===== src/rtl/sum_arb_pkg.sv =====
// Shared types and defaults for the sum-adder arbiter: FSM state encoding,
// default widths/timeout and an index-width helper.
package sum_arb_pkg;

    localparam int NREQ_DEF    = 4;
    localparam int NW_DEF      = 8;
    localparam int SW_DEF      = 16;
    localparam int TIMEOUT_DEF = 1023;

    typedef enum logic [1:0] {
        IDLE  = 2'd0,
        ISSUE = 2'd1,
        WAIT  = 2'd2,
        RESP  = 2'd3
    } arb_state_e;

    // Width of an index into n items; never narrower than one bit.
    function automatic int idx_width(input int n);
        return (n > 1) ? $clog2(n) : 1;
    endfunction

endpackage


===== src/rtl/rr_priority_picker.sv =====
// Combinational round-robin picker: the first set request at or above ptr,
// wrapping to index 0.
module rr_priority_picker
    import sum_arb_pkg::*;
#(
    parameter int NREQ = NREQ_DEF,
    localparam int IW  = idx_width(NREQ)
) (
    input  logic [NREQ-1:0] req,
    input  logic [IW-1:0]   ptr,
    output logic [IW-1:0]   grant,
    output logic            any_req
);

    function automatic logic [IW-1:0] wrap_idx(input logic [IW-1:0] p, input int k);
        int s;
        s = int'(p) + k;
        if (s >= NREQ) s = s - NREQ;
        return IW'(s);
    endfunction

    // Scan from the farthest rotated position down so the closest one to ptr wins.
    always_comb begin
        grant   = '0;
        any_req = 1'b0;
        for (int k = NREQ - 1; k >= 0; k--) begin
            if (req[wrap_idx(ptr, k)]) begin
                grant   = wrap_idx(ptr, k);
                any_req = 1'b1;
            end
        end
    end

endmodule


===== src/rtl/sum_adder_arbiter.sv =====
// Round-robin front end that shares one sum-adder unit among NREQ requesters,
// with a watchdog that aborts a transaction the adder never completes.
module sum_adder_arbiter
    import sum_arb_pkg::*;
#(
    parameter int NREQ    = NREQ_DEF,
    parameter int NW      = NW_DEF,
    parameter int SW      = SW_DEF,
    parameter int TIMEOUT = TIMEOUT_DEF
) (
    input  logic               clk,
    input  logic               rst_n,
    input  logic [NREQ-1:0]    req,
    input  logic [NREQ*NW-1:0] n_in,
    output logic [NREQ-1:0]    req_ack,
    output logic [SW-1:0]      result,
    output logic [NREQ-1:0]    result_valid,
    output logic [NREQ-1:0]    err,
    output logic               busy,
    output logic               adder_start,
    output logic [NW-1:0]      adder_n,
    input  logic               adder_done,
    input  logic [SW-1:0]      adder_sum
);

    localparam int IW  = idx_width(NREQ);
    localparam int WDW = $clog2(TIMEOUT + 1);
    localparam logic [NREQ-1:0] ONE_HOT0 = NREQ'(1);

    arb_state_e      state_q;
    logic [IW-1:0]   ptr_q, ptr_d, gnt_q, pick;
    logic            any_req;
    logic [NW-1:0]   operand_q, pick_n;
    logic [SW-1:0]   result_q;
    logic [WDW-1:0]  wdog_q;
    logic [NREQ-1:0] req_ack_q, result_valid_q, err_q;
    logic            adder_start_q;

    rr_priority_picker #(.NREQ(NREQ)) u_picker (
        .req     (req),
        .ptr     (ptr_q),
        .grant   (pick),
        .any_req (any_req)
    );

    assign pick_n = n_in[int'(pick)*NW +: NW];
    assign ptr_d  = (gnt_q == IW'(NREQ - 1)) ? '0 : gnt_q + 1'b1;

    always_ff @(posedge clk or negedge rst_n) begin
        if (!rst_n) begin
            state_q        <= IDLE;
            ptr_q          <= '0;
            gnt_q          <= '0;
            operand_q      <= '0;
            result_q       <= '0;
            wdog_q         <= '0;
            req_ack_q      <= '0;
            result_valid_q <= '0;
            err_q          <= '0;
            adder_start_q  <= 1'b0;
        end else begin
            req_ack_q      <= '0;
            result_valid_q <= '0;
            err_q          <= '0;
            adder_start_q  <= 1'b0;
            case (state_q)
                IDLE: begin
                    if (any_req) begin
                        state_q       <= ISSUE;
                        gnt_q         <= pick;
                        operand_q     <= pick_n;
                        req_ack_q     <= ONE_HOT0 << pick;
                        adder_start_q <= 1'b1;
                    end
                end
                ISSUE: begin
                    state_q <= WAIT;
                    wdog_q  <= '0;
                end
                WAIT: begin
                    if (adder_done) begin
                        state_q        <= RESP;
                        result_q       <= adder_sum;
                        result_valid_q <= ONE_HOT0 << gnt_q;
                    end else if (wdog_q == WDW'(TIMEOUT - 1)) begin
                        // TIMEOUT full WAIT cycles have elapsed without completion.
                        state_q <= RESP;
                        err_q   <= ONE_HOT0 << gnt_q;
                    end else begin
                        wdog_q <= wdog_q + 1'b1;
                    end
                end
                RESP: begin
                    state_q   <= IDLE;
                    ptr_q     <= ptr_d;
                    operand_q <= '0;
                    wdog_q    <= '0;
                end
                default: state_q <= IDLE;
            endcase
        end
    end

    assign req_ack      = req_ack_q;
    assign result       = result_q;
    assign result_valid = result_valid_q;
    assign err          = err_q;
    assign busy         = (state_q != IDLE);
    assign adder_start  = adder_start_q;
    assign adder_n      = operand_q;

endmodule


===== config.mk =====
export PLATFORM = ihp-sg13g2
export DESIGN_NAME = sum_adder_arbiter
export DESIGN_NICKNAME = d
export VERILOG_FILES = /design/src/rtl/sum_arb_pkg.sv /design/src/rtl/rr_priority_picker.sv /design/src/rtl/sum_adder_arbiter.sv
export SDC_FILE = /design/constraint.sdc
export NUM_CORES = 1
export LEC_CHECK = 0
export BUFFER_PORTS_ARGS = -buffer_cell sg13g2_buf_1
export CAP_MARGIN = 15
export CORE_ASPECT_RATIO = 1.75
export CORE_MARGIN = 20
export CORE_UTILIZATION = 45
export CTS_BUF_LIST = sg13g2_buf_16
export DETAILED_ROUTE_END_ITERATION = 8
export PLACE_DENSITY = 0.73
export SYNTH_ARGS = -nofsm -noshare
export SYNTH_HDL_FRONTEND = slang
export SYNTH_SLANG_ARGS = --single-unit

===== constraint.sdc =====
create_clock -name clk -period 3.05 [get_ports clk]
set_input_delay 0.4575 -clock clk [delete_from_list [all_inputs] [get_ports clk]]
set_output_delay 0.4575 -clock clk [all_outputs]
set_load 0.005 [all_outputs]

== Word level (Yosys, flattened, before mapping) ==
Cells that the tools add are included.
Storage, ports and cells
  register bits after elaboration: 53
  output and inout port bits: 38
  word-level logic and storage cells: 88
Cells by class
  add/subtract/negate cells: 9
  $lt $le $gt $ge: 8
  equal/unequal tests: 9
  shift operators: 3
  muxes and demuxes: 39
  reduce and logical (&&, ||, !) cells: 10
Operators by type and width (count)
  $shiftx A32 B6 Y8: 1
  $mux W4: 7
  $mux W2: 12
  $mux W10: 2
  $pmux W10 S2: 1
  $pmux W8 S2: 1
  $lt A2 B3 Y1 const B: 4
  $add A10 B1 Y10 const B: 1
  $eq A10 B10 Y1 const B: 1
  $mux W1: 10
  $ge A3 B3 Y1 const B: 3
  $bmux W1 S2: 4
  $mux W8: 1
  $pmux W2 S4: 1
  $reduce_and A2 Y1: 4
  $shl A1 B2 Y4 const A: 2
  $sub A2 B1 Y2 const B: 4
  $add A2 B2 Y3 const B: 2
  $eq A2 B2 Y1 const B: 3
  $ne A2 B2 Y1 const B: 3
  $reduce_bool A2 Y1: 3
  $add A2 B1 Y3 const B: 1
  $ge A2 B3 Y1 const B: 1
  $ne A3 B3 Y1 const B: 1
  5 further kinds: 5

== Depth between registers and ports, before layout ==
Gate-level depths: netlist of the first run.
  depth after elaboration: 12
  depth in mapped cells: 7
  mapped depth without buffers: 6

== Cells and area by module ==
A second synthesis of the first run with hierarchy kept.
Unflattened totals
  cells, all modules: 218
  area, all modules: 4613.7 µm²
Modules (own cells, without submodules)
  sum_adder_arbiter: instances 1, cells an instance 205, area each 4479.5 µm²
  rr_priority_picker: instances 1, cells an instance 13, area each 134.3 µm²

== Worst setup path before layout of the first run ==
OpenSTA, ideal clock, no wires.
  kind: input to register
  start: in req[2]
  end: reg operand_q[1] (netlist: adder_n[1])
  setup time: 121 ps
  arrival: 1110 ps
  data required time: 2929 ps
  path slack: 1819 ps
  stages: 7
  buffers on the path: 1
  cells stage by stage: nand2b_1 a21o_1 nand3_1 buf_4 mux2_1 nand3_1 nand3_1
Between the ends
  cells in the longest elaborated chain, start to end: 9
  elaborated cells on any way between the ends: 21
Ends and longest elaborated chain
  start: declaration: line sum_adder_arbiter.sv:13  | input logic [NREQ-1:0] req,
  $bmux W1 S2: line rr_priority_picker.sv:27  | if (req[wrap_idx(ptr, k)]) begin
  $mux W1 (not written as such): line rr_priority_picker.sv:27
  $mux W2 (4 in a row): line rr_priority_picker.sv:27
  $shiftx A32 B6 Y8: line sum_adder_arbiter.sv:46  | assign pick_n = n_in[int'(pick)*NW +: NW];
  $mux W8: line sum_adder_arbiter.sv:68  | if (any_req) begin
  $pmux W8 S2: line sum_adder_arbiter.sv:66  | case (state_q)
  end signal: assignment: line sum_adder_arbiter.sv:71  | operand_q <= pick_n;
  end: declaration: line sum_adder_arbiter.sv:33  | logic [NW-1:0] operand_q, pick_n;
Several ways; a longest one is shown, not always the timed one. The select of a mux whose other input is x is not followed.
A chain may end at the register's enable or synchronous reset.

== Worst setup path after layout of the first run ==
  start: in req[3]
  end: reg operand_q[7] (netlist: adder_n[7])
The elaborated chain is that of the path after synthesis.

==> flow_summary.toml, run 1 <==
[grt]
grtUsageTotal = 0.0601
grt_overflow_total = 0
antenna_found_initial = 0
grt_pass1_wl_mm = 12.8
grt_pass1_vias = 1916
grt_max_degree = 9

[power]
pwr-share-seq = 0.525
power_frac_clock = 0.242
power_frac_comb = 0.232
power_w = 0.00255
power.density_nw_per_um2 = 458
intPower_w = 0.00198
swShare = 0.223
p_leak_nw = 287
p_sw_w = 0.000570
vdd_ir_drop_max_mv = 9.46

[worst_setup_path]
r2r_slack_ns = 1.45
start_kind = "input port"
cp_top_family = "buffers and inverters"
slowest_delay_ns = 0.31
arrival_ns = 1.76
required_ns = 3.09
critPathCaptureType = "flop"
slowest_stage = "nand3_1"
critical_path_class = "in2reg"
reg2regPathDepth = 8
crit_chain = "buf_1 > nor2b_1 > o21ai_1 > nand3_1 > buf_1 > buf_1 > mux2_1 > nand3_1 > nand3_1"
rr_startpoint = "ptr_q[1]"
r2r_end = "adder_n[7]"
worstPathMaxFanout = 8
cp.buffers_inverters = 3

[drt]
wl_metal2_mm = 5.10
wire_per_inst_um = 25.5
first_iter_violations = 77
route.detailed.drc = 0
vias_per_cell = 5.75
route.vias.total = 1926
ant_nets = 0
drtPass1Iterations = 4
wl_metal3_mm = 3.32
drt-total-wl_mm = 8.55
dr_wl_metal4_um = 133

[placed_design]
numPortBuffers = 92
place_hpwl_mm = 7.08
gp_congestion = 0.549

[timing]
period_needed_ns = 1.72
hold_viol = 0
worstMarginPinSlew_ns = 0.329
drv_fanout = 0
drv_slew = 0
holdWs_ns = 0.301
rsz0062_at_grt = "no"
fmax_mhz = 582
tns_ns = 0
fin_skew_ns = 0.00200
slew_headroom = 0.869
setup_viol = 0
fin_crit_sh = 0.564

[clocking]
clock-sinks = 53
cts_setup_buffers = 0
cts_hold_buffers = 0
clk_pin_slew_ns = 0.02
cts_tree = "built"
cts_resized = 0
cts_max_level = 3
cts_buffers = 9
cts_buffer_depth = 2
root_buffer = "buf_16"
clk-insertion-delay-late_ns = 0.16

[die]
dieArea_um2 = 19700
die_h_um = 171
tap_cells = 0
core.rowCount = 34
ios = 93
start_util = 0.461
coreArea_um2 = 9620
die_width_um = 115

[finish]
fillers = 511
synthToLayoutAreaGrowth_pct = 25.9
n_antenna_cell = 0
drive_above_1_share = 0.0388
multiInputGateArea_um2 = 1750
regArea_um2 = 2600
nets = 389

[synthesis]
syn-cell-area_um2 = 4430
ys_seq_area_frac = 0.586
syn_nets = 276
synth.distinct_cells = 29
netlist_instances = 221
synth_top_area_cell = "dfrbpq_1"
synthTopCellsByCount = "dfrbpq_1 (53), mux2_1 (32), nand3_1 (30), nand2_1 (20), nor2_1 (19)"
ys_seq_elements = 53
syn_area_per_cell_um2 = 20.1
yosys-top-cells-area = "dfrbpq_1 (59%), mux2_1 (13%), nand3_1 (6.1%), nand2_1 (3.3%), nor2_1 (3.1%)"
yosys.cell_count.top_type = "dfrbpq_1"
synth_flop_cell = "dfrbpq_1"
synth_top_area_share = 0.586
ys_warn_count = 1

[flow_run]
drv_cap = 0

[min_path]
hold_class = "reg2reg"
min_from = "adder_n[3]"
worstHoldEndpoint = "adder_n[3]"
hold_depth = 2

[status]
status = "finished clean"
-- through the flow --
stage	worst slack (ns)	area, um^2	std cells	utilization
2_1_floorplan	1.82	4430	221	-
3_3_place_gp	1.26	5160	323	0.536
3_5_place_dp	1.16	5160	323	0.536
4_1_cts	1.33	5580	335	0.580
5_1_grt	1.23	5580	335	0.580
6_report	1.33	5580	335	0.580
-- how the worst max path moves through the flow --
stage                     startpoint    endpoint  slack [ns]  cells past startpoint
after global placement        req[3]  adder_n[7]        1.26                      9
final                         req[3]  adder_n[7]        1.33                      9
after floorplan               req[2]  adder_n[1]        1.82                      7
after global routing          req[3]  adder_n[7]        1.23                      9
after CTS                     req[3]  adder_n[7]        1.33                      9
after detailed placement      req[3]  adder_n[7]        1.16                      9
-- power by group through the flow --
| stage | Clock [W] | Sequential (W) | Combinational (W) |
|---|---|---|---|
| final | 0.000619 | 0.00134 | 0.000593 |
| after global routing | 0.000654 | 0.00137 | 0.000660 |
| after CTS | 0.000631 | 0.00135 | 0.000606 |
| after detailed placement | 0 | 0.00135 | 0.000602 |
| after global placement | 0 | 0.00134 | 0.000594 |
| after floorplan | 0 | 0.00134 | 0.000390 |
-- metal layers --
layer	vias up	part of all wire	global-route usage
Metal5	-	0	0
Metal4	0	0.016	0
Metal1	1043	-	-
Metal2	846	0.60	0.174
Metal3	37	0.39	0.0768
-- sequential cells by signal, summed over array words and instances (netlist names) --
name,count
result_valid,4
adder_n,8
req_ack,4
gnt_q,2
ptr_q,2
adder_start,1
result,16
state_q,2
err,4
wdog_q,10
-- final cells by class --
class	count	area share
clock inverter	3	0.00292
multi-input combinational	158	0.314
sequential	53	0.465
inverter	3	0.00292
clock buffer	9	0.0731
timing repair buffer	109	0.142
-- kinds of logic (layout without fill, tap and decap cells) --
kind of cell | Yosys count | in the layout | synth area share
XOR/XNOR | 7 | 7 | 0.0229
AND/OR/NAND/NOR | 98 | 98 | 0.192
flip-flops | 53 | 53 | 0.586
AO/OA/AOI/OAI | 21 | 21 | 0.0495
multiplexers | 32 | 32 | 0.131
buffers and inverters | 10 | 124 | 0.0188
-- layout by cell type, fill, tap and decap left out --
cell | netlist | final
xor2_1 | 6 | 6
mux2_1 | 32 | 32
dfrbpq_1 | 53 | 53
or4_1 | 1 | 1
nor3_1 | 5 | 5
or2_1 | 1 | 1
nor2_2 | 1 | 1
nand2_1 | 20 | 20
nor2_1 | 19 | 19
a21oi_1 | 3 | 3
and2_1 | 2 | 2
buf_1 | 4 | 109
nand3_1 | 30 | 30
nand3b_1 | 1 | 1
a21oi_2 | 2 | 2
nand4_1 | 1 | 1
and3_1 | 2 | 2
and4_1 | 1 | 1
nand2b_1 | 6 | 6
nor2b_2 | 1 | 1
o21ai_1 | 11 | 11
nor2b_1 | 5 | 5
a21o_1 | 5 | 5
buf_16 | 0 | 9
inv_1 | 3 | 6
xnor2_1 | 1 | 1
nor4_1 | 1 | 1
or3_1 | 1 | 1
-- worst register-to-register path, stage by stage (launching register included) --
cell and delay (ns):
dfrbpq_1 0.24, nand2b_1 0.10, a21o_1 0.11, nand3_1 0.29, buf_1 0.23, buf_1 0.20
mux2_1 0.17, nand3_1 0.08, nand3_1 0.07
(Power assumes the default switching activity.)
==> inputs of run 2 (changes only) <==
==> constraint.sdc (replaced) <==
create_clock -name clk -period 1.65 [get_ports clk]
set_input_delay 0.2475 -clock clk [delete_from_list [all_inputs] [get_ports clk]]
set_output_delay 0.2475 -clock clk [all_outputs]
set_load 0.005 [all_outputs]
==> run 2 against run 1 <==
  * Sequential power is 86% higher
  * Total power is 85% higher
  * Sequential share of layout area is 0.37 points lower
  * Critical endpoint is now wdog_q[5]
  * Global-route usage is 0.11 points lower
  * Die area stayed put
  * First-iteration DRC count is 25% higher
  * Final cell count is 1.8% higher
  * Non-clock buffer count is 6 higher
  * Register-to-register slack worse by 1.1 ns
  * Worst hold slack worse by 0.024 ns
  * Final area is 0.81% higher
==> flow_summary.toml, run 2 (same netlist as run 1, synthesis figures left out) <==
[placed_design]
placedCellCount = 329
numPortBuffers = 92
gp_congestion = 0.549
place_hpwl_mm = 7.20
place_area_um2 = 5200

[finish]
final_common_cell = "buf_1"
synthToLayoutAreaGrowth_pct = 26.9
largest_reg_flops = 16
drive_above_1_share = 0.0411
nets = 395
layout.cells.non_filler = 341
final_cell_mix = "buf_1 (114), dfrbpq_1 (53), mux2_1 (32)"
regArea_um2 = 2600
final_util = 0.585
fin_area_um2 = 5630
fillers = 500
n_antenna_cell = 0
multiInputGateArea_um2 = 1750

[clocking]
cts_max_level = 3
cts_buffers = 9
root_buffer = "buf_16"
clk_pin_slew_ns = 0.02
clock-sinks = 53
clk-insertion-delay-late_ns = 0.16
cts_resized = 0
cts_setup_buffers = 0
cts_hold_buffers = 0
cts_tree = "built"
cts_buffer_depth = 2

[grt]
grt_max_degree = 9
grtUsageTotal = 0.0590
grt_pass1_vias = 1898
grt_overflow_total = 0
antenna_found_initial = 0
grt_pass1_wl_mm = 12.5

[timing]
fin_skew_ns = 0.00225
tns_ns = 0
setup_viol = 0
fin_crit_sh = 0.759
slew_headroom = 0.911
rsz0062_at_grt = "no"
worstMarginPinSlew_ns = 0.222
drv_slew = 0
hold_viol = 0
fmax_mhz = 799
drv_fanout = 0
period_needed_ns = 1.25

[drt]
vias_per_cell = 5.68
drt-total-wl_mm = 8.53
wl_metal3_mm = 3.26
wire_per_inst_um = 25.0
first_iter_violations = 96
wl_metal2_mm = 5.05
route.vias.total = 1936
ant_nets = 0
drtPass1Iterations = 4
dr_wl_metal4_um = 218
route.detailed.drc = 0

[worst_setup_path]
required_ns = 1.69
critical_path_class = "reg2reg"
critPathCaptureType = "flop"
r2r_end = "wdog_q[5]"
start_kind = "flop"
rr_startpoint = "wdog_q[4]"
r2r_slack_ns = 0.40
worstPathMaxFanout = 8
reg2regPathDepth = 6
arrival_ns = 1.29

[min_path]
hold_depth = 2
hold_class = "in2reg"
worstHoldEndpoint = "result[1]"
min_from = "adder_sum[1]"

[die]
die_h_um = 171
coreArea_um2 = 9620
dieArea_um2 = 19700
tap_cells = 0
core.rowCount = 34
die_width_um = 115
start_util = 0.461
ios = 93

[power]
power_w = 0.00473
power.density_nw_per_um2 = 840
p_leak_nw = 287
vdd_ir_drop_max_mv = 13.9

[status]
status = "finished clean"

[flow_run]
drv_cap = 0
run 2: cell types whose count changed in the layout (fill, tap and decap cells not counted), sizes merged:
cell  previous run  this run
buf            118       124
run 2: area by class of cell:
type / count / share of cell area
sequential: 53 / 0.461
multi-input combinational: 158 / 0.312
timing repair buffer: 115 / 0.149
clock buffer: 9 / 0.0725
clock inverter: 3 / 0.00290
inverter: 3 / 0.00290
run 2: how the worst max path moves through the flow:
stage	to	from	slack, ns
2_1_floorplan	wdog_q[5]	wdog_q[4]	0.59
3_3_place_gp	adder_n[1]	req[1]	0.37
3_5_place_dp	adder_n[1]	req[3]	0.35
4_1_cts	wdog_q[5]	wdog_q[4]	0.40
5_1_grt	wdog_q[5]	wdog_q[4]	0.32
6_report	wdog_q[5]	wdog_q[4]	0.40
run 2: worst max-delay path, cell delays in order, from the launching register on:
cell and delay [ns]:
dfrbpq_1 0.22, nand4_1 0.18, or4_1 0.28, a21oi_2 0.17
nand3b_1 0.13, xor2_1 0.11, nor2_1 0.04
run 2: metal layers:
layer,up-vias,part of all wire,global-route usage
Metal1,1053,-,-
Metal3,34,0.38,0.0787
Metal5,-,0,0
Metal4,0,0.026,0
Metal2,849,0.59,0.167
run 2: through the flow:
| step | hold slack, ns | setup WS [ns] |
|---|---|---|
| 3_3_place_gp | 0.289 | 0.375 |
| 3_5_place_dp | 0.291 | 0.355 |
| 2_1_floorplan | 0.271 | 0.585 |
| 6_report | 0.276 | 0.398 |
| 4_1_cts | 0.259 | 0.399 |
| 5_1_grt | 0.259 | 0.317 |
run 2: where the power goes:
| part | internal, W | total (W) | switching, W |
|---|---|---|---|
| registers | 0.00232 | 0.00249 | 0.000165 |
| logic | 0.000555 | 0.00111 | 0.000550 |
| clock network | 0.000797 | 0.00114 | 0.000341 |
| total | 0.00367 | 0.00473 | 0.00106 |
